==> src/rtl/interboard_msg_handler.sv <==
// Applies one decoded inter-board message at a time to the local board:
// sequences table/deck memory ops, tracks turn ownership and opponent hand size.
module interboard_msg_handler #(
  parameter int unsigned PLAYER     = 0,
  parameter int unsigned TABLE_COLS = 18,
  parameter int unsigned INIT_HAND  = 14
) (
  input  logic       clk,
  input  logic       rst,
  input  logic       interboard_rst,
  input  logic       msg_valid,
  input  logic [3:0] msg_type,
  input  logic [4:0] msg_block_x,
  input  logic [2:0] msg_block_y,
  input  logic [5:0] msg_card,
  input  logic [2:0] msg_sel_len,
  input  logic       msg_move_dir,
  input  logic       mem_ready,
  output logic       msg_ack,
  output logic       busy,
  output logic       mem_req,
  output logic [2:0] mem_op,
  output logic [4:0] mem_src_x,
  output logic [4:0] mem_dst_x,
  output logic [2:0] mem_y,
  output logic [5:0] mem_card,
  output logic       my_turn,
  output logic [6:0] opp_hand_cnt,
  output logic       table_rst_pulse,
  output logic       game_rst_pulse,
  output logic       cheat_pulse,
  output logic       err_pulse,
  output logic       done_pulse
);

  localparam logic [1:0] S_IDLE     = 2'd0;
  localparam logic [1:0] S_DISPATCH = 2'd1;
  localparam logic [1:0] S_MEM_OP   = 2'd2;
  localparam logic [1:0] S_DONE     = 2'd3;

  localparam logic [3:0] T_TABLE_TAKE  = 4'd0;
  localparam logic [3:0] T_TABLE_DOWN  = 4'd1;
  localparam logic [3:0] T_TABLE_SHIFT = 4'd2;
  localparam logic [3:0] T_HAND_TAKE   = 4'd3;
  localparam logic [3:0] T_HAND_DRAW   = 4'd4;
  localparam logic [3:0] T_DECK_DRAW   = 4'd5;
  localparam logic [3:0] T_DECK_DOWN   = 4'd6;
  localparam logic [3:0] T_TURN        = 4'd7;
  localparam logic [3:0] T_RST_TABLE   = 4'd8;
  localparam logic [3:0] T_RST_GAME    = 4'd9;
  localparam logic [3:0] T_CHEAT       = 4'd10;

  localparam logic [2:0] OP_REMOVE   = 3'd0;
  localparam logic [2:0] OP_PLACE    = 3'd1;
  localparam logic [2:0] OP_MOVE     = 3'd2;
  localparam logic [2:0] OP_DECK_CLR = 3'd3;
  localparam logic [2:0] OP_DECK_SET = 3'd4;

  localparam logic [6:0] HAND_MAX    = 7'd106;
  localparam logic [6:0] HAND_RST    = 7'(INIT_HAND);
  localparam logic       TURN_RST    = (PLAYER == 0) ? 1'b1 : 1'b0;
  localparam logic [5:0] COLS_C      = 6'(TABLE_COLS);

  // Right shifts move the highest column first, left shifts the lowest first.
  function automatic logic [4:0] shift_src(input logic [4:0] x, input logic [2:0] len,
                                           input logic dir, input logic [2:0] idx);
    logic [5:0] s;
    if (dir) begin
      s = {1'b0, x} + {3'b000, len} - 6'd1 - {3'b000, idx};
    end else begin
      s = {1'b0, x} + {3'b000, idx};
    end
    return s[4:0];
  endfunction

  function automatic logic [4:0] shift_dst(input logic [4:0] src, input logic dir);
    return dir ? (src + 5'd1) : (src - 5'd1);
  endfunction

  logic [1:0] state_q, state_d;
  logic [3:0] type_q, type_d;
  logic [4:0] x_q, x_d;
  logic [2:0] y_q, y_d;
  logic [5:0] card_q, card_d;
  logic [2:0] len_q, len_d;
  logic       dir_q, dir_d;
  logic [2:0] op_idx_q, op_idx_d;
  logic       msg_ack_q, msg_ack_d;
  logic       mem_req_q, mem_req_d;
  logic [2:0] mem_op_q, mem_op_d;
  logic [4:0] mem_src_x_q, mem_src_x_d;
  logic [4:0] mem_dst_x_q, mem_dst_x_d;
  logic [2:0] mem_y_q, mem_y_d;
  logic [5:0] mem_card_q, mem_card_d;
  logic       my_turn_q, my_turn_d;
  logic [6:0] opp_q, opp_d;
  logic       trst_q, trst_d, grst_q, grst_d, cheat_q, cheat_d, err_q, err_d, done_q, done_d;

  logic [5:0] span_s;
  logic       shift_ok_s;
  logic       more_ops_s;
  logic [4:0] first_src_s;
  logic [4:0] next_src_s;

  assign span_s      = {1'b0, x_q} + {3'b000, len_q};
  assign shift_ok_s  = dir_q ? (span_s <= (COLS_C - 6'd1))
                             : ((x_q != 5'd0) && (span_s <= COLS_C));
  assign more_ops_s  = (type_q == T_TABLE_SHIFT) && (op_idx_q != (len_q - 3'd1));
  assign first_src_s = shift_src(x_q, len_q, dir_q, 3'd0);
  assign next_src_s  = shift_src(x_q, len_q, dir_q, op_idx_q + 3'd1);

  // Next-state and next-output computation for the message FSM.
  always_comb begin
    state_d     = state_q;
    type_d      = type_q;
    x_d         = x_q;
    y_d         = y_q;
    card_d      = card_q;
    len_d       = len_q;
    dir_d       = dir_q;
    op_idx_d    = op_idx_q;
    msg_ack_d   = 1'b0;
    mem_req_d   = mem_req_q;
    mem_op_d    = mem_op_q;
    mem_src_x_d = mem_src_x_q;
    mem_dst_x_d = mem_dst_x_q;
    mem_y_d     = mem_y_q;
    mem_card_d  = mem_card_q;
    my_turn_d   = my_turn_q;
    opp_d       = opp_q;
    trst_d      = 1'b0;
    grst_d      = 1'b0;
    cheat_d     = 1'b0;
    err_d       = 1'b0;
    done_d      = 1'b0;
    case (state_q)
      S_IDLE: begin
        if (msg_valid) begin
          type_d    = msg_type;
          x_d       = msg_block_x;
          y_d       = msg_block_y;
          card_d    = msg_card;
          len_d     = msg_sel_len;
          dir_d     = msg_move_dir;
          msg_ack_d = 1'b1;
          state_d   = S_DISPATCH;
        end else begin
          state_d = S_IDLE;
        end
      end
      S_DISPATCH: begin
        state_d     = S_DONE;
        op_idx_d    = 3'd0;
        mem_dst_x_d = 5'd0;
        case (type_q)
          T_TABLE_TAKE: begin
            mem_req_d = 1'b1; mem_op_d = OP_REMOVE; mem_src_x_d = x_q;
            mem_y_d = y_q; mem_card_d = 6'd0; state_d = S_MEM_OP;
          end
          T_TABLE_DOWN: begin
            mem_req_d = 1'b1; mem_op_d = OP_PLACE; mem_src_x_d = x_q;
            mem_y_d = y_q; mem_card_d = card_q; state_d = S_MEM_OP;
          end
          T_TABLE_SHIFT: begin
            if (len_q == 3'd0) begin
              state_d = S_DONE;
            end else if (shift_ok_s) begin
              mem_req_d = 1'b1; mem_op_d = OP_MOVE; mem_src_x_d = first_src_s;
              mem_dst_x_d = shift_dst(first_src_s, dir_q); mem_y_d = y_q;
              mem_card_d = 6'd0; state_d = S_MEM_OP;
            end else begin
              err_d = 1'b1;
            end
          end
          T_HAND_TAKE: begin
            if (opp_q != 7'd0) begin
              opp_d = opp_q - 7'd1;
            end else begin
              opp_d = opp_q;
            end
          end
          T_HAND_DRAW: begin
            if (opp_q < HAND_MAX) begin
              opp_d = opp_q + 7'd1;
            end else begin
              opp_d = opp_q;
            end
          end
          T_DECK_DRAW: begin
            mem_req_d = 1'b1; mem_op_d = OP_DECK_CLR; mem_src_x_d = 5'd0;
            mem_y_d = 3'd0; mem_card_d = card_q; state_d = S_MEM_OP;
          end
          T_DECK_DOWN: begin
            mem_req_d = 1'b1; mem_op_d = OP_DECK_SET; mem_src_x_d = 5'd0;
            mem_y_d = 3'd0; mem_card_d = card_q; state_d = S_MEM_OP;
          end
          T_TURN:      my_turn_d = ~my_turn_q;
          T_RST_TABLE: trst_d = 1'b1;
          T_RST_GAME: begin
            grst_d    = 1'b1;
            my_turn_d = TURN_RST;
            opp_d     = HAND_RST;
          end
          T_CHEAT:     cheat_d = 1'b1;
          default:     err_d = 1'b1;
        endcase
      end
      S_MEM_OP: begin
        if (mem_ready) begin
          if (more_ops_s) begin
            op_idx_d    = op_idx_q + 3'd1;
            mem_src_x_d = next_src_s;
            mem_dst_x_d = shift_dst(next_src_s, dir_q);
          end else begin
            mem_req_d = 1'b0;
            state_d   = S_DONE;
          end
        end else begin
          state_d = S_MEM_OP;
        end
      end
      S_DONE: begin
        done_d  = 1'b1;
        state_d = S_IDLE;
      end
      default: state_d = S_IDLE;
    endcase
  end

  // State and output registers; either reset source abandons any in-flight op.
  always_ff @(posedge clk) begin
    if (rst || interboard_rst) begin
      state_q     <= S_IDLE;
      type_q      <= 4'd0;
      x_q         <= 5'd0;
      y_q         <= 3'd0;
      card_q      <= 6'd0;
      len_q       <= 3'd0;
      dir_q       <= 1'b0;
      op_idx_q    <= 3'd0;
      msg_ack_q   <= 1'b0;
      mem_req_q   <= 1'b0;
      mem_op_q    <= 3'd0;
      mem_src_x_q <= 5'd0;
      mem_dst_x_q <= 5'd0;
      mem_y_q     <= 3'd0;
      mem_card_q  <= 6'd0;
      my_turn_q   <= TURN_RST;
      opp_q       <= HAND_RST;
      trst_q      <= 1'b0;
      grst_q      <= 1'b0;
      cheat_q     <= 1'b0;
      err_q       <= 1'b0;
      done_q      <= 1'b0;
    end else begin
      state_q     <= state_d;
      type_q      <= type_d;
      x_q         <= x_d;
      y_q         <= y_d;
      card_q      <= card_d;
      len_q       <= len_d;
      dir_q       <= dir_d;
      op_idx_q    <= op_idx_d;
      msg_ack_q   <= msg_ack_d;
      mem_req_q   <= mem_req_d;
      mem_op_q    <= mem_op_d;
      mem_src_x_q <= mem_src_x_d;
      mem_dst_x_q <= mem_dst_x_d;
      mem_y_q     <= mem_y_d;
      mem_card_q  <= mem_card_d;
      my_turn_q   <= my_turn_d;
      opp_q       <= opp_d;
      trst_q      <= trst_d;
      grst_q      <= grst_d;
      cheat_q     <= cheat_d;
      err_q       <= err_d;
      done_q      <= done_d;
    end
  end

  assign msg_ack         = msg_ack_q;
  assign busy            = (state_q != S_IDLE);
  assign mem_req         = mem_req_q;
  assign mem_op          = mem_op_q;
  assign mem_src_x       = mem_src_x_q;
  assign mem_dst_x       = mem_dst_x_q;
  assign mem_y           = mem_y_q;
  assign mem_card        = mem_card_q;
  assign my_turn         = my_turn_q;
  assign opp_hand_cnt    = opp_q;
  assign table_rst_pulse = trst_q;
  assign game_rst_pulse  = grst_q;
  assign cheat_pulse     = cheat_q;
  assign err_pulse       = err_q;
  assign done_pulse      = done_q;

endmodule

==> config.mk <==
export PLATFORM = asap7
export DESIGN_NAME = interboard_msg_handler
export DESIGN_NICKNAME = d
export VERILOG_FILES = /design/src/rtl/interboard_msg_handler.sv
export SDC_FILE = /design/constraint.sdc
export NUM_CORES = 1
export LEC_CHECK = 0
export BUFFER_PORTS_ARGS = -buffer_cell BUFx2_ASAP7_75t_R
export CORE_MARGIN = 1
export CORE_UTILIZATION = 50
export CORNER = WC
export DETAILED_ROUTE_END_ITERATION = 10
export GPL_TIMING_DRIVEN = 0
export PLACE_DENSITY_LB_ADDON = 0.1
export SYNTH_ARGS = -nofsm -noshare
export SYNTH_HDL_FRONTEND = slang
export SYNTH_SLANG_ARGS = --single-unit
==> constraint.sdc <==
# times in ps, capacitances in fF
create_clock -name clk -period 650 [get_ports clk]
set_input_delay 65 -clock clk [delete_from_list [all_inputs] [get_ports clk]]
set_output_delay 65 -clock clk [all_outputs]
set_load 1 [all_outputs]
**After elaboration in Yosys (flattened, before gate mapping)**

Cells that the tools add are included.

- Register bits after elaboration: 64
- Input bits: 27
- Output and inout bits: 38

- $add $sub $neg: 12
- $lt $le $gt $ge: 3
- Equal/unequal tests: 26
- Mux-type cells: 54
- Bitwise operators: 3
- Reductions and logical operators: 31

Operators with widths:

| cell | number |
|---|---|
| 5-bit two-way mux | 13 |
| 7-bit one-hot mux with 3 select lines | 1 |
| 5-bit one-hot mux with 2 select lines | 2 |
| 3-bit two-way mux | 6 |
| 6-bit one-hot mux with 3 select lines | 1 |
| 4-bit by 3-bit equality test with 1-bit output, second input constant | 4 |
| 4-bit AND reduction | 4 |
| 1-bit two-way mux | 15 |
| 3-bit one-hot mux with 5 select lines | 1 |
| 5-bit one-hot mux with 3 select lines | 1 |
| 5-bit by 1-bit subtractor with 5-bit output, second input constant | 3 |
| 7-bit two-way mux | 2 |
| 2-bit inequality test, second input constant | 7 |
| 4-bit equality test, second input constant | 3 |
| 6-bit by 5-bit less-or-equal comparator with 1-bit output, second input constant | 2 |
| 6-bit two-way mux | 2 |
| 3-bit inequality test, second input constant | 4 |
| 6-bit AND reduction | 2 |
| 5-bit by 1-bit adder with 5-bit output, second input constant | 2 |
| 1-bit one-hot mux with 2 select lines | 5 |
| 5-bit nonzero test | 2 |
| 10-bit OR reduction | 1 |
| 3-bit one-hot mux with 3 select lines | 1 |
| 3-bit nonzero test | 3 |
| other kinds (30) | 42 |

**Depth between registers and ports, before layout**

Gate-level depths: netlist of run 1.

- Depth in word-level cells: 9
- Depth in mapped cells: 13
- Depth with buffers taken out: 11

**Worst setup path before layout of run 1**

Ideal clock, no wire load.

- Kind: register -> register
- Start point: register len_q[0]
- End point: register mem_src_x_q[0] (netlist: mem_src_x[0])
- Library setup time: 7.9 ps
- Data arrival time: 732.4 ps
- Slack: -90.4 ps
- Stages on the path, launching flop included: 13
- Path buffers: 2
- Clock period less this slack: 740.4 ps
- Cell sequence: DFFHQNx1 -> BUFx4f -> NOR2x1 -> FAx1 -> OR2x2 -> OA31x2 -> AND4x1 -> OA31x2 -> OAI22x1 -> AO21x2 -> OR4x1 -> OA211x2 -> BUFx6f

- Longest elaborated chain between the ends: 7
- Elaborated cells between the ends (all ways): 23

Ends and longest elaborated chain:

| element | line | source |
|---|---|---|
| from (decl) | 85 | `logic [2:0] len_q, len_d;` |
| from (signal assigned) | 261 | `len_q <= len_d;` |
| 5-bit by 3-bit adder with 6-bit output | 69 | `s = {1'b0, x} + {3'b000, len} - 6'd1 - {3'b000, idx};` |
| 5-bit by 1-bit subtractor with 5-bit output | 69 |  |
| 5-bit by 3-bit subtractor with 5-bit output or 5-bit two-way mux (tied branches) | 69, 68 |  |
| 5-bit two-way mux (on tied branches) | 68, 167 |  |
| 5-bit two-way mux (on tied branches) | 210, 165 |  |
| 5-bit two-way mux or 5-bit one-hot mux with 3 select lines (tied branches) | 209, 155 |  |
| 5-bit one-hot mux with 2 select lines | 136 | `case (state_q)` |
| to (signal assigned) | 267 | `mem_src_x_q <= mem_src_x_d;` |
| to (decl) | 91 | `logic [4:0] mem_src_x_q, mem_src_x_d;` |

Parallel ways exist; a longest one is shown, timed or not. The select of a mux whose other input is x is not followed.
A chain may end at the register's enable or synchronous reset.

**Worst setup path after layout of run 1**

- Start point: register len_q[0]
- End point: register mem_card_q[5] (netlist: mem_card[5])

- Longest elaborated chain between the ends: 6
- Elaborated cells between the ends (all ways): 9

Ends and longest elaborated chain:

| element | line | source |
|---|---|---|
| 5-bit by 3-bit adder with 6-bit output | -- |  |
| 6-bit by 5-bit less-or-equal comparator with 1-bit output | 107 | `: ((x_q != 5'd0) && (span_s <= COLS_C));` |
| 1-bit logical AND | 107 |  |
| 1-bit two-way mux | 106 | `assign shift_ok_s = dir_q ? (span_s <= (COLS_C - 6'd1))` |
| 2-bit inequality test (no source line) | -- |  |
| 4-bit AND reduction (no source line) (*) | -- |  |
| to (signal assigned) | 270 | `mem_card_q <= mem_card_d;` |
| to (decl) | 94 | `logic [5:0] mem_card_q, mem_card_d;` |

Every way passes the cells marked *; elsewhere a longest branch is shown, timed or not.

==> report_table.html, run 1 <==
<table>
<tr><th>Metric</th><th>Value</th></tr>
<tr><th colspan="2">Routing</th></tr>
<tr><td>Aggregate routed wire length</td><td>1390 um</td></tr>
<tr><td>M2 layer wirelength in the final routing</td><td>around 520 um</td></tr>
<tr><td>Post-route DRC</td><td>0</td></tr>
<tr><td>Detailed-routed wire length on M4</td><td>~97 um</td></tr>
<tr><td>Highest metal layer with signal wires</td><td>M5</td></tr>
<tr><td>Post-detailed-route wirelength per cell</td><td>approximately 1.9 um</td></tr>
<tr><td>Post-route ant nets</td><td>0</td></tr>
<tr><td>Count of vias placed by the detailed router</td><td>4978</td></tr>
<tr><td>M3 WL</td><td>709 um</td></tr>
<tr><td>First-iteration detailed-routing DRC count</td><td>just over 80</td></tr>
<tr><td>Routed vias/inst</td><td>6.71</td></tr>
<tr><td>Number of iterations in the first detailed-routing pass</td><td>4</td></tr>
<tr><th colspan="2">Job</th></tr>
<tr><td>Max-capacitance violation count</td><td>0</td></tr>
<tr><th colspan="2">Logic synthesis</th></tr>
<tr><td>Most instantiated flip-flop cell in the synthesis netlist</td><td>DFFHQNx1</td></tr>
<tr><td>Sequential share of the synthesized area</td><td>0.281</td></tr>
<tr><td>Post-synthesis cell type count</td><td>39</td></tr>
<tr><td>Leading area contributor after synthesis</td><td>DFFHQNx1</td></tr>
<tr><td>Total number of yosys warnings</td><td>1</td></tr>
<tr><td>#FFs+latches synth</td><td>64</td></tr>
<tr><td>Top cell type's share of synthesized area</td><td>0.281</td></tr>
<tr><td>Average cell area after synthesis</td><td>0.118 um2</td></tr>
<tr><td>Most used standard cell by instance count after synthesis</td><td>INVx1</td></tr>
<tr><td>Share of synthesized registers carrying an async set or reset</td><td>0</td></tr>
<tr><td>Gate Count Post-Synth</td><td>565</td></tr>
<tr><td>Top cell types by occurrence after synthesis</td><td>INVx1 (74), DFFHQNx1 (64), BUFx2 (58)</td></tr>
<tr><td>Syn nets</td><td>between 500 and 600</td></tr>
<tr><td>Summed instance area of the synthesized netlist</td><td>roughly 67 um2</td></tr>
<tr><td>Top cells by area in the synthesized netlist</td><td>DFFHQNx1 (28%), OA211x2 (6.5%), BUFx2 (6.4%)</td></tr>
<tr><th colspan="2">Clock tree</th></tr>
<tr><td># hold bufs at CTS</td><td>0</td></tr>
<tr><td>Clock-pin slew on the worst setup and hold paths</td><td>roughly 35 ps</td></tr>
<tr><td>CTS tree</td><td>done</td></tr>
<tr><td>Insertion delay to the later sink of the worst-skew pair</td><td>between 90 and 100 ps</td></tr>
<tr><td>Max Root-Sink Buffers</td><td>2</td></tr>
<tr><td>Number of clock sinks</td><td>64</td></tr>
<tr><td>Htree depth</td><td>3</td></tr>
<tr><td>Total CTS buffers</td><td>9</td></tr>
<tr><td>Buffer type at the clock tree root</td><td>BUFx4</td></tr>
<tr><th colspan="2">Place</th></tr>
<tr><td>Pre-CTS WS</td><td>-165 ps</td></tr>
<tr><td>Port Buffer Count</td><td>64</td></tr>
<tr><td>Gpl congestion</td><td>0.579</td></tr>
<tr><td>Final HPWL from detailed placement</td><td>~1100 um</td></tr>
<tr><td>Total placed instance area</td><td>approximately 74 um2</td></tr>
<tr><th colspan="2">Layout</th></tr>
<tr><td>Post-route cell area</td><td>~77 um2</td></tr>
<tr><td>Fraction of final layout cells with drive strength greater than 1</td><td>0.460</td></tr>
<tr><td>Area added between synthesis and finish</td><td>15.1%</td></tr>
<tr><td>Utilization after layout</td><td>0.587</td></tr>
<tr><td>Layout Nets</td><td>~690</td></tr>
<tr><td>Antenna fix cells</td><td>0</td></tr>
<tr><th colspan="2">Timing</th></tr>
<tr><td>Total of endpoints with negative setup slack in the final report</td><td>4</td></tr>
<tr><td>Peak Freq</td><td>~1500 MHz</td></tr>
<tr><td>Max_slew headroom</td><td>0.648</td></tr>
<tr><td>Max-slew violations</td><td>0</td></tr>
<tr><td>Hold violation count in the final report</td><td>0</td></tr>
<tr><td>Pin slew with the least headroom to its limit</td><td>113 ps</td></tr>
<tr><td>Min setup slack post-route</td><td>-0.901 ps</td></tr>
<tr><td>Worst Clk Skew</td><td>7.62 ps</td></tr>
<tr><td>Worst slack on hold paths</td><td>around 12 ps</td></tr>
<tr><td>Share of the clock period used by the worst path</td><td>1.00</td></tr>
<tr><td>Final min period</td><td>~650 ps</td></tr>
<tr><td>Setup repair after global routing missed its margin</td><td>true</td></tr>
<tr><th colspan="2">Setup path</th></tr>
<tr><td>Length in cells of the worst reg-to-reg path</td><td>14</td></tr>
<tr><td>Worst R2R End</td><td>mem_card[5]$_SDFFE_PP0P_</td></tr>
<tr><td>CP most frequent cell</td><td>BUFx6f</td></tr>
<tr><td>CP Data Arrival Time</td><td>about 720 ps</td></tr>
<tr><td>Origin of the worst setup path</td><td>len_q[0]$_SDFFE_PP0P_</td></tr>
<tr><td>Biggest cell delay along the critical path</td><td>89 ps</td></tr>
<tr><td>Type of the setup path with the least slack</td><td>register to register</td></tr>
<tr><td>Cell class contributing the biggest share of worst-path delay</td><td>simple AND/OR/NAND/NOR gates</td></tr>
<tr><td>R2r setup slk</td><td>-0.9 ps</td></tr>
<tr><td>Setup crit start kind</td><td>register</td></tr>
<tr><td>Number of logic stages on the critical path including buffering</td><td>14</td></tr>
<tr><td>Worst setup path end</td><td>mem_card[5]$_SDFFE_PP0P_</td></tr>
<tr><td>Type of destination of the critical path</td><td>register</td></tr>
<tr><td>Standard cell with the maximum stage delay on the critical path</td><td>DFFHQNx1</td></tr>
<tr><td>Largest driver fanout on the critical path</td><td>7</td></tr>
<tr><td>Crit path required time</td><td>between 700 and 800 ps</td></tr>
<tr><td>Worst Path Buf+Inv</td><td>4</td></tr>
<tr><td>Chain of cells forming the critical path</td><td>BUFx6f -&gt; NOR2x2 -&gt; FAx1 -&gt; BUFx3 -&gt; OR2x2 -&gt; OA31x2 -&gt; AND4x1 -&gt; OA31x2 -&gt; OAI22x1 -&gt; BUFx6f -&gt; NOR2x2 -&gt; BUFx6f -&gt; AND3x1 -&gt; OA21x2</td></tr>
<tr><td>Reg-to-reg critical path startpoint</td><td>len_q[0]$_SDFFE_PP0P_</td></tr>
<tr><th colspan="2">Floorplanning</th></tr>
<tr><td>Chip height</td><td>13.5 um</td></tr>
<tr><td>Count of pins on the block boundary</td><td>65</td></tr>
<tr><td>Initial core utilization</td><td>0.510</td></tr>
<tr><td>Overall die width</td><td>approximately 14 um</td></tr>
<tr><td>Placeable Area</td><td>around 130 um2</td></tr>
<tr><td>Total number of placement rows</td><td>42</td></tr>
<tr><td>Overall die area</td><td>~180 um2</td></tr>
<tr><th colspan="2">Pwr</th></tr>
<tr><td>Reported leakage power</td><td>around 1100 nW</td></tr>
<tr><td>Power density over cell area</td><td>about 2800 nW/um2</td></tr>
<tr><td>Post-layout power</td><td>between 0.0002 and 0.00025 W</td></tr>
<tr><td>Worst vdd ir</td><td>1.16 mV</td></tr>
<tr><th colspan="2">Outcome</th></tr>
<tr><td>Status</td><td>finished, violations left</td></tr>
<tr><td>Violated checks</td><td>setup timing</td></tr>
<tr><th colspan="2">GRT</th></tr>
<tr><td>Total routing resource utilization after global routing</td><td>0.0945</td></tr>
<tr><td>First-pass GRT wire length</td><td>~2200 um</td></tr>
<tr><td>Maximum number of pins on one net before global-route repair</td><td>12</td></tr>
<tr><td>Congestion Overflow GR</td><td>0</td></tr>
<tr><td>Vias in the first global route</td><td>about 4700</td></tr>
<tr><th colspan="2">Min path</th></tr>
<tr><td>Hold/Removal Path Class</td><td>input pin to register</td></tr>
</table>
## how the worst min path moves through the flow
stage                                         start                         to  slack [ps]  depth (start not counted)
final                                           rst  mem_src_x[4]$_SDFFE_PP0P_          12                          3
after global routing                 interboard_rst  mem_src_x[4]$_SDFFE_PP0P_           7                          3
after CTS                            interboard_rst  mem_src_x[4]$_SDFFE_PP0P_           9                          3
after detailed placement  mem_src_x[4]$_SDFFE_PP0P_  mem_src_x[4]$_SDFFE_PP0P_          97                          2
after global placement    mem_src_x[4]$_SDFFE_PP0P_  mem_src_x[4]$_SDFFE_PP0P_          97                          2
after floorplan                                 rst  mem_src_x[4]$_SDFFE_PP0P_          82                          2
## where the power goes
| part | internal [W] | total [W] | switching (W) | leakage, nW |
|---|---|---|---|---|
| Clock | 0.0000265 | 0.0000614 | 0.0000348 | 24.3 |
| Combinational | 0.0000282 | 0.0000581 | 0.0000290 | 876 |
| Sequential | 0.0000943 | 0.0000957 | 0.00000124 | 168 |
## worst min-delay path: stages
cell	delay [ps]
BUFx2	23
OR3x1	27
OAI22x1	14
## timing repair
action                                  4_1_cts  5_1_grt
pin swaps                                    13       16
gates resized for setup                       5        8
setup buffers                                14        4
endpoints found under the setup margin       23       21
hold endpoints to repair                      0        0
cloned                                        0        1
## stage by stage
stage	std cells	setup TNS, ps
after global routing	742	-217
after detailed placement	713	-3257
after floorplan	565	-1443
final	742	-2.09
after global placement	713	-2972
after CTS	741	-65.6
## cells by family after synthesis
family,synth area share
adder cells (fa/ha/maj),0.0193
AO/OA/AOI/OAI,0.244
AND/OR/NAND/NOR,0.240
XOR/XNOR,0.0826
buffers and inverters,0.133
flip-flops,0.281
## cell type report
| cell class | instances | area, um2 |
|---|---|---|
| Clock buffer | 12 | 1.18 |
| Fill cell | 729 | 53.9 |
| Multi-Input combinational cell | 357 | 39.1 |
| Buffer | 63 | 5.15 |
| Timing Repair Buffer | 83 | 6.27 |
| Inverter | 75 | 3.35 |
| Tap cell | 84 | 2.45 |
| Sequential cell | 64 | 18.7 |
| Clock inverter | 4 | 0.350 |
## cell usage in the layout, fill, tap and decap left out, types with 4 or more instances in the layout
cell type	Yosys	layout
AND2x2	18	18
AND3x1	30	29
AND4x1	13	13
AO21x1	33	33
AO221x1	4	4
AO32x1	5	5
AOI211x1	6	6
AOI21x1	7	7
BUFx2	58	131
BUFx3	3	7
BUFx4	0	9
BUFx6f	5	8
DFFHQNx1	64	64
FAx1	5	5
INVx1	74	70
INVx2	1	5
NAND2x1	46	46
NOR2x1	34	32
NOR3x1	5	5
OA211x2	37	37
OA21x2	31	31
OAI21x1	6	6
OR2x2	5	5
OR3x1	16	16
OR4x1	4	4
XNOR2x2	22	22
XOR2x2	9	9
## routing by layer
layer,vias to the layer above,global-route usage
M1,2024,-
M5,0,0.0365
M2,2654,0.199
M7,-,0
M4,64,0.0261
M6,0,0
M3,236,0.198
## sequential cells by signal, indices dropped and copies added (netlist names)
name and flops:
card_q 6, cheat_pulse 1, dir_q 1, done_pulse 1
err_pulse 1, game_rst_pulse 1, len_q 3, mem_card 6
mem_dst_x 5, mem_op 3, mem_req 1, mem_src_x 5
mem_y 3, msg_ack 1, my_turn 1, op_idx_q 3
opp_hand_cnt 7, state_q 2, table_rst_pulse 1, type_q 4
x_q 5, y_q 3
Power figures use the tool's default switching activity.
==> inputs of run 2 (changes only) <==
--- a/config.mk
+++ b/config.mk
@@ -5,11 +5,11 @@
 export SDC_FILE = /design/constraint.sdc
 export NUM_CORES = 1
 export LEC_CHECK = 0
-export BUFFER_PORTS_ARGS = -buffer_cell BUFx2_ASAP7_75t_R
 export CORE_MARGIN = 1
 export CORE_UTILIZATION = 50
 export CORNER = WC
 export DETAILED_ROUTE_END_ITERATION = 10
+export DONT_BUFFER_PORTS = 1
 export GPL_TIMING_DRIVEN = 0
 export PLACE_DENSITY_LB_ADDON = 0.1
 export SYNTH_ARGS = -nofsm -noshare
==> constraint.sdc (replaced) <==
# times in ps, capacitances in fF
create_clock -name clk -period 820 [get_ports clk]
set_input_delay 82 -clock clk [delete_from_list [all_inputs] [get_ports clk]]
set_output_delay 82 -clock clk [all_outputs]
set_load 1 [all_outputs]
==> run 2 against run 1 <==
The flow now finishes without violations. Worst setup slack improved by 100 ps. Count of clock-buffer cells in the layout increased by 2. Clock power increased by 13%.
==> report_table.html, run 2 (synthesis results as in run 1) <==
<table>
<tr><th>Metric</th><th>Value</th></tr>
<tr><th colspan="2">Pwr</th></tr>
<tr><td>Sequential cell fraction of total power</td><td>0.404 (-0.041)</td></tr>
<tr><td>Post-layout power</td><td>0.000188 W (-13%)</td></tr>
<tr><td>P_sw</td><td>0.0000505 W (-22%)</td></tr>
<tr><td>Share of total power in combinational logic</td><td>0.225 (-0.045)</td></tr>
<tr><td>Reported leakage power</td><td>962 nW (-9.9%)</td></tr>
<tr><td>Power density over cell area</td><td>2620 nW/um2 (-6.9%)</td></tr>
<tr><td>Proportion of total power due to net switching</td><td>0.269 (-0.0336)</td></tr>
<tr><td>Share of total power in the clock network</td><td>0.371 (+0.086)</td></tr>
<tr><td>Worst vdd ir</td><td>1.12 mV (-3.4%)</td></tr>
<tr><td>Int Power</td><td>0.000136 W (-8.6%)</td></tr>
<tr><th colspan="2">Place</th></tr>
<tr><td>Port Buffer Count</td><td>0 (-100%)</td></tr>
<tr><td>Gpl congestion</td><td>0.580 (about the same)</td></tr>
<tr><td>Final HPWL from detailed placement</td><td>1080 um (+0.55%)</td></tr>
<tr><td>Pre-CTS WS</td><td>-1.09 ps (+164 ps)</td></tr>
<tr><th colspan="2">Timing</th></tr>
<tr><td>Min setup slack post-route</td><td>99.0 ps (+99.9 ps)</td></tr>
<tr><td>Pin slew with the least headroom to its limit</td><td>124 ps (+11.1 ps)</td></tr>
<tr><td>Worst Clk Skew</td><td>6.26 ps (-1.36 ps)</td></tr>
<tr><td>Share of the clock period used by the worst path</td><td>0.879 (-0.122)</td></tr>
<tr><td>Hold violation count in the final report</td><td>0 (unchanged)</td></tr>
<tr><td>Max-slew violations</td><td>0 (unchanged)</td></tr>
<tr><td>Max_slew headroom</td><td>0.613 (-0.0347)</td></tr>
<tr><td>Worst slack on hold paths</td><td>21.8 ps (+9.83 ps)</td></tr>
<tr><td>Final min period</td><td>721 ps (+70.1 ps)</td></tr>
<tr><td>Total of endpoints with negative setup slack in the final report</td><td>0 (-4)</td></tr>
<tr><td>Setup repair after global routing missed its margin</td><td>false</td></tr>
<tr><td>Peak Freq</td><td>1390 MHz (-9.7%)</td></tr>
<tr><th colspan="2">Setup path</th></tr>
<tr><td>Type of destination of the critical path</td><td>register</td></tr>
<tr><td>Largest driver fanout on the critical path</td><td>10 (+3)</td></tr>
<tr><td>CP Data Arrival Time</td><td>811 ps (+86 ps)</td></tr>
<tr><td>Setup crit start kind</td><td>register</td></tr>
<tr><td>Crit path required time</td><td>910 ps (+186 ps)</td></tr>
<tr><td>Type of the setup path with the least slack</td><td>register to register</td></tr>
<tr><th colspan="2">GRT</th></tr>
<tr><td>First-pass GRT wire length</td><td>2180 um (-0.46%)</td></tr>
<tr><td>Total routing resource utilization after global routing</td><td>0.0959 (+0.00141)</td></tr>
<tr><td>Congestion Overflow GR</td><td>0 (unchanged)</td></tr>
<tr><td>Maximum number of pins on one net before global-route repair</td><td>12 (unchanged)</td></tr>
<tr><td>Vias in the first global route</td><td>4376 (-7.3%)</td></tr>
<tr><th colspan="2">Routing</th></tr>
<tr><td>Number of iterations in the first detailed-routing pass</td><td>4 (unchanged)</td></tr>
<tr><td>Post-route ant nets</td><td>0 (unchanged)</td></tr>
<tr><td>Aggregate routed wire length</td><td>1380 um (-0.29%)</td></tr>
<tr><td>Post-detailed-route wirelength per cell</td><td>2.06 um (+10%)</td></tr>
<tr><td>First-iteration detailed-routing DRC count</td><td>110 (+33%)</td></tr>
<tr><td>Count of vias placed by the detailed router</td><td>4679 (-6.0%)</td></tr>
<tr><td>Post-route DRC</td><td>0 (unchanged)</td></tr>
<tr><td>Routed vias/inst</td><td>6.98 (+4.1%)</td></tr>
<tr><th colspan="2">Layout</th></tr>
<tr><td>Fraction of final layout cells with drive strength greater than 1</td><td>0.382 (-0.0782)</td></tr>
<tr><td>Storage element area</td><td>18.7 um2 (unchanged)</td></tr>
<tr><td>Area added between synthesis and finish</td><td>7.76%</td></tr>
<tr><td>Antenna fix cells</td><td>0 (unchanged)</td></tr>
<tr><td>Layout Nets</td><td>613 (-11%)</td></tr>
<tr><td>Utilization after layout</td><td>0.550 (-0.0372)</td></tr>
<tr><td>Multi-input gate area</td><td>39.0 um2 (-0.34%)</td></tr>
<tr><td>Commonest cells after routing, fill and taps aside</td><td>INVx1 (74), DFFHQNx1 (64), BUFx2 (63), NAND2x1 (46), OA211x2 (37)</td></tr>
<tr><td>Commonest non-fill, non-tap cell in the layout</td><td>INVx1</td></tr>
<tr><td>Max FFs per register</td><td>7 (unchanged)</td></tr>
<tr><td>Fill cell count</td><td>757 (+3.8%)</td></tr>
<tr><th colspan="2">Clock tree</th></tr>
<tr><td>Buffer type at the clock tree root</td><td>BUFx4</td></tr>
<tr><td>CTS tree</td><td>done</td></tr>
<tr><td>Htree depth</td><td>3 (unchanged)</td></tr>
<tr><td>Max Root-Sink Buffers</td><td>2 (unchanged)</td></tr>
<tr><td>Insertion delay to the later sink of the worst-skew pair</td><td>93 ps (about the same)</td></tr>
<tr><td>Post-CTS Resized</td><td>0 (-5)</td></tr>
<tr><td>Clock-pin slew on the worst setup and hold paths</td><td>35 ps (about the same)</td></tr>
<tr><td>Total CTS buffers</td><td>9 (unchanged)</td></tr>
<tr><td>Number of clock sinks</td><td>64 (unchanged)</td></tr>
<tr><th colspan="2">Floorplanning</th></tr>
<tr><td>Total number of placement rows</td><td>42 (unchanged)</td></tr>
<tr><td>Initial core utilization</td><td>0.510 (unchanged)</td></tr>
<tr><td>Chip height</td><td>13.5 um (unchanged)</td></tr>
<tr><td>Overall die width</td><td>13.5 um (unchanged)</td></tr>
<tr><td>Placeable Area</td><td>130 um2 (unchanged)</td></tr>
<tr><td>Overall die area</td><td>183 um2 (unchanged)</td></tr>
<tr><td>Count of pins on the block boundary</td><td>65 (unchanged)</td></tr>
<tr><th colspan="2">Job</th></tr>
<tr><td>Max-capacitance violation count</td><td>0 (unchanged)</td></tr>
<tr><th colspan="2">Min path</th></tr>
<tr><td>Hold/Removal Path Class</td><td>input pin to register</td></tr>
<tr><th colspan="2">Outcome</th></tr>
<tr><td>Status</td><td>finished, final reports clean</td></tr>
</table>
run 2: cell types whose count changed in the layout (fill, tap and decap cells not counted), sizes merged:
cell / delta
INV: -2
BUF: -70
run 2: stage by stage:
step,setup TNS [ps],std cells,instance area (um2)
final,0,670,71.7
after global routing,0,670,71.7
after CTS,0,670,71.7
after detailed placement,-4.88,649,69.0
after global placement,0,649,69.0
after floorplan,0,565,66.5
run 2: critical path: stages, from the launching register on:
cell	delay [ps]
DFFHQNx1	100
BUFx4f	52
NOR2x1	27
FAx1	68
BUFx3	43
OR2x2	34
OA31x2	45
AND4x1	50
OA31x2	61
OAI22x1	33
AO21x2	57
OR4x1	59
OA211x2	59
BUFx6f	27
run 2: worst paths after layout:
path / from / endpoint / slack [ps] / cells after the start
setup reg to reg: len_q[0]$_SDFFE_PP0P_ / mem_src_x[0]$_SDFFE_PP0P_ / 99 / 13
hold / removal: interboard_rst / mem_src_x[4]$_SDFFE_PP0P_ / 22 / 3
setup / recovery: len_q[0]$_SDFFE_PP0P_ / mem_src_x[0]$_SDFFE_PP0P_ / 99 / 13
hold reg to reg: state_q[1]$_SDFFE_PP0P_ / done_pulse$_SDFF_PP0_ / 107 / 2
run 2: final cells by class:
cell class                 instances  area share
inverter                          75      0.0460
timing repair buffer               5     0.00529
multi-input combinational        357       0.544
clock inverter                     2     0.00203
tap                               84      0.0342
clock buffer                      14      0.0305
sequential                        64       0.260
buffer                            69      0.0777
run 2: power groups by stage:
stage / clock network [W] / logic [W] / registers [W]
5_1_grt: 0.0000731 / 0.0000443 / 0.0000759
3_3_place_gp: 0 / 0.0000414 / 0.0000787
4_1_cts: 0.0000704 / 0.0000422 / 0.0000759
2_1_floorplan: 0 / 0.0000371 / 0.0000786
3_5_place_dp: 0 / 0.0000417 / 0.0000787
6_report: 0.0000696 / 0.0000422 / 0.0000759
run 2: repair_timing:
item | CTS | global route
hold buffers | 2 | 0
setup endpoints to repair | 8 | 0
hold endpoints to repair | 1 | 0
setup buffers | 3 | 0
run 2: layer usage:
layer | vias up | GRT usage | wire [um]
M1 | 1881 | - | -
M2 | 2530 | 0.203 | 519
M3 | 210 | 0.201 | 691
M4 | 58 | 0.0214 | 96
M5 | 0 | 0.0399 | 75
M6 | 0 | 0 | 0
M7 | - | 0 | 0
==> inputs of run 3 (changes only) <==
--- a/config.mk
+++ b/config.mk
@@ -5,6 +5,7 @@
 export SDC_FILE = /design/constraint.sdc
 export NUM_CORES = 1
 export LEC_CHECK = 0
+export CORE_ASPECT_RATIO = 1.1
 export CORE_MARGIN = 1
 export CORE_UTILIZATION = 50
 export CORNER = WC
==> run 3 against run 2 <==
Combinational power about the same. Count of clock-buffer cells in the layout decreased by 1. Wire length decreased by 1.5%. Worst setup slack better by 6.5 ps. Core utilization shrank 0.18 points. Critical path depth stayed put. Clock power down 16%. Die area is essentially flat. Hold slack improved by 5.2 ps. Highest routed layer unchanged.
==> report_table.html, run 3 (synthesis results as in run 1) <==
<table>
<tr><th>Metric</th><th>Value</th></tr>
<tr><th colspan="2">Clock tree</th></tr>
<tr><td>Htree depth</td><td>3 (unchanged)</td></tr>
<tr><td>Max Root-Sink Buffers</td><td>2 (unchanged)</td></tr>
<tr><td>CTS tree</td><td>done</td></tr>
<tr><td>Buffer type at the clock tree root</td><td>BUFx4</td></tr>
<tr><td>Insertion delay to the later sink of the worst-skew pair</td><td>91 ps (-2 ps)</td></tr>
<tr><td>Number of clock sinks</td><td>64 (unchanged)</td></tr>
<tr><td>Clock-pin slew on the worst setup and hold paths</td><td>30 ps (-4 ps)</td></tr>
<tr><td>Total CTS buffers</td><td>9 (unchanged)</td></tr>
<tr><th colspan="2">Pwr</th></tr>
<tr><td>Int Power</td><td>0.000127 W (-6.6%)</td></tr>
<tr><td>Power density over cell area</td><td>2480 nW/um2 (-5.4%)</td></tr>
<tr><td>Share of total power in the clock network</td><td>0.331 (-0.040)</td></tr>
<tr><td>Post-layout power</td><td>0.000177 W (-5.8%)</td></tr>
<tr><td>Share of total power in combinational logic</td><td>0.239 (+0.014)</td></tr>
<tr><td>Worst vdd ir</td><td>1.35 mV (+21%)</td></tr>
<tr><td>Reported leakage power</td><td>952 nW (-1.1%)</td></tr>
<tr><td>Sequential cell fraction of total power</td><td>0.430 (+0.026)</td></tr>
<tr><td>P_sw</td><td>0.0000486 W (-3.8%)</td></tr>
<tr><td>Proportion of total power due to net switching</td><td>0.275 (+0.00576)</td></tr>
<tr><th colspan="2">Place</th></tr>
<tr><td>Pre-CTS WS</td><td>5.05 ps (+6.15 ps)</td></tr>
<tr><td>Gpl congestion</td><td>0.586 (+1.1%)</td></tr>
<tr><td>Final HPWL from detailed placement</td><td>1090 um (+0.55%)</td></tr>
<tr><td>Total placed instance area</td><td>69.1 um2 (+0.17%)</td></tr>
<tr><td>Port Buffer Count</td><td>0 (unchanged)</td></tr>
<tr><th colspan="2">Setup path</th></tr>
<tr><td>Largest driver fanout on the critical path</td><td>10 (unchanged)</td></tr>
<tr><td>Type of destination of the critical path</td><td>register</td></tr>
<tr><td>Crit path required time</td><td>908 ps (-2 ps)</td></tr>
<tr><td>Setup crit start kind</td><td>register</td></tr>
<tr><td>Type of the setup path with the least slack</td><td>register to register</td></tr>
<tr><td>CP Data Arrival Time</td><td>802 ps (-9 ps)</td></tr>
<tr><th colspan="2">GRT</th></tr>
<tr><td>Maximum number of pins on one net before global-route repair</td><td>11 (-1)</td></tr>
<tr><td>Vias in the first global route</td><td>4328 (-1.1%)</td></tr>
<tr><td>Total routing resource utilization after global routing</td><td>0.0942 (-0.00175)</td></tr>
<tr><td>First-pass GRT wire length</td><td>2150 um (-1.2%)</td></tr>
<tr><td>Congestion Overflow GR</td><td>0 (unchanged)</td></tr>
<tr><th colspan="2">Layout</th></tr>
<tr><td>Layout Nets</td><td>613 (unchanged)</td></tr>
<tr><td>Antenna fix cells</td><td>0 (unchanged)</td></tr>
<tr><td>Fill cell count</td><td>768 (+1.5%)</td></tr>
<tr><td>Commonest non-fill, non-tap cell in the layout</td><td>INVx1</td></tr>
<tr><td>Fraction of final layout cells with drive strength greater than 1</td><td>0.380 (-0.00212)</td></tr>
<tr><td>Area added between synthesis and finish</td><td>7.23%</td></tr>
<tr><td>Max FFs per register</td><td>7 (unchanged)</td></tr>
<tr><td>Commonest cells after routing, fill and taps aside</td><td>INVx1 (74), DFFHQNx1 (64), BUFx2 (62), NAND2x1 (46), OA211x2 (37)</td></tr>
<tr><td>Post-route cell area</td><td>71.3 um2 (-0.49%)</td></tr>
<tr><th colspan="2">Floorplanning</th></tr>
<tr><td>Count of pins on the block boundary</td><td>65 (unchanged)</td></tr>
<tr><td>Total number of placement rows</td><td>44 (+4.8%)</td></tr>
<tr><td>Overall die width</td><td>13.0 um (-4.0%)</td></tr>
<tr><td>Initial core utilization</td><td>0.511 (+0.000799)</td></tr>
<tr><td>Chip height</td><td>14.1 um (+4.2%)</td></tr>
<tr><td>Placeable Area</td><td>130 um2 (-0.16%)</td></tr>
<tr><td>Overall die area</td><td>183 um2 (about the same)</td></tr>
<tr><th colspan="2">Timing</th></tr>
<tr><td>Total of endpoints with negative setup slack in the final report</td><td>0 (unchanged)</td></tr>
<tr><td>Max_slew headroom</td><td>0.626 (+0.0127)</td></tr>
<tr><td>Final min period</td><td>715 ps (-6.48 ps)</td></tr>
<tr><td>Peak Freq</td><td>1400 MHz (+0.91%)</td></tr>
<tr><td>Hold violation count in the final report</td><td>0 (unchanged)</td></tr>
<tr><td>Setup repair after global routing missed its margin</td><td>false</td></tr>
<tr><td>Share of the clock period used by the worst path</td><td>0.871 (-0.00790)</td></tr>
<tr><td>Min setup slack post-route</td><td>105 ps (+6.48 ps)</td></tr>
<tr><td>Max-slew violations</td><td>0 (unchanged)</td></tr>
<tr><td>Post-route setup TNS</td><td>0 ps (unchanged)</td></tr>
<tr><td>Pin slew with the least headroom to its limit</td><td>120 ps (-4.06 ps)</td></tr>
<tr><td>Worst Clk Skew</td><td>5.84 ps (-0.417 ps)</td></tr>
<tr><th colspan="2">Routing</th></tr>
<tr><td>Aggregate routed wire length</td><td>1360 um (-1.5%)</td></tr>
<tr><td>Count of vias placed by the detailed router</td><td>4647 (-0.68%)</td></tr>
<tr><td>Number of iterations in the first detailed-routing pass</td><td>3 (-1)</td></tr>
<tr><td>Post-route DRC</td><td>0 (unchanged)</td></tr>
<tr><td>First-iteration detailed-routing DRC count</td><td>102 (-7.3%)</td></tr>
<tr><td>Post-route ant nets</td><td>0 (unchanged)</td></tr>
<tr><td>Routed vias/inst</td><td>6.92 (-0.98%)</td></tr>
<tr><td>Post-detailed-route wirelength per cell</td><td>2.03 um (-1.8%)</td></tr>
<tr><th colspan="2">Outcome</th></tr>
<tr><td>Status</td><td>finished, final reports clean</td></tr>
<tr><th colspan="2">Min path</th></tr>
<tr><td>Hold/Removal Path Class</td><td>input pin to register</td></tr>
<tr><th colspan="2">Job</th></tr>
<tr><td>Max-capacitance violation count</td><td>0 (unchanged)</td></tr>
</table>
==> run 3: cell count changes in the layout (fill, tap and decap cells not counted) <==
cell    previous run  this run
BUFx24             2         1
BUFx4f             4         5
INVx3              2         1
BUFx2             63        62
==> run 3: per-stage QoR <==
step | hold WS, ps | util | std cells
after floorplan | 93.2 | - | 565
final | 27.0 | 0.548 | 672
after CTS | 0.104 | 0.545 | 668
after global placement | 97.3 | 0.531 | 653
after global routing | 18.5 | 0.548 | 672
after detailed placement | 98.8 | 0.531 | 653
==> run 3: layer usage <==
layer	GRT usage	wire, um
M2	0.194	505
M3	0.199	699
M4	0.0249	82
M5	0.0381	74
M6	0	0
M7	0	0
==> run 3: power groups by stage <==
stage               Sequential [W]  Combinational, W  Clock [W]
floorplan                0.0000786         0.0000371          0
global placement         0.0000787         0.0000415          0
detailed placement       0.0000787         0.0000417          0
CTS                      0.0000760         0.0000419  0.0000593
global route             0.0000760         0.0000443  0.0000619
finish                   0.0000760         0.0000422  0.0000585
==> run 3: cell type report <==
| class | count | area [um2] | area share |
|---|---|---|---|
| Tap cell | 88 | 2.57 | 0.0360 |
| Buffer | 69 | 5.57 | 0.0781 |
| Clock buffer | 13 | 1.79 | 0.0251 |
| Timing Repair Buffer | 5 | 0.379 | 0.00531 |
| Sequential cell | 64 | 18.7 | 0.262 |
| Multi-Input combinational cell | 357 | 39.0 | 0.547 |
| Inverter | 75 | 3.30 | 0.0462 |
| Clock inverter | 1 | 0.0729 | 0.00102 |
==> run 3: repair_timing <==
action                     in CTS  in global routing
setup endpoints to repair       0                 19
hold endpoints to repair        1                  1
setup buffers                   0                  3
gates resized for setup         0                  0
hold buffers                    1                  1
==> run 3: path summary, 6_finish.rpt <==
kind	depth (start not counted)	slack (ps)	from	to
max	13	105	len_q[0]$_SDFFE_PP0P_	mem_src_x[0]$_SDFFE_PP0P_
min	3	27	rst	mem_src_x[4]$_SDFFE_PP0P_
max reg2reg	13	105	len_q[0]$_SDFFE_PP0P_	mem_src_x[0]$_SDFFE_PP0P_
min reg2reg	2	101	mem_src_x[4]$_SDFFE_PP0P_	mem_src_x[4]$_SDFFE_PP0P_
==> run 3: critical path, cell delays in order, from the launching register on <==
cell and delay [ps]:
DFFHQNx1 100, BUFx4f 51, NOR2x1 27, FAx1 65, BUFx3 43, OR2x2 35
OA31x2 45, AND4x1 48, OA31x2 59, OAI22x1 34, AO21x2 57, OR4x1 59
OA211x2 59, BUFx6f 27
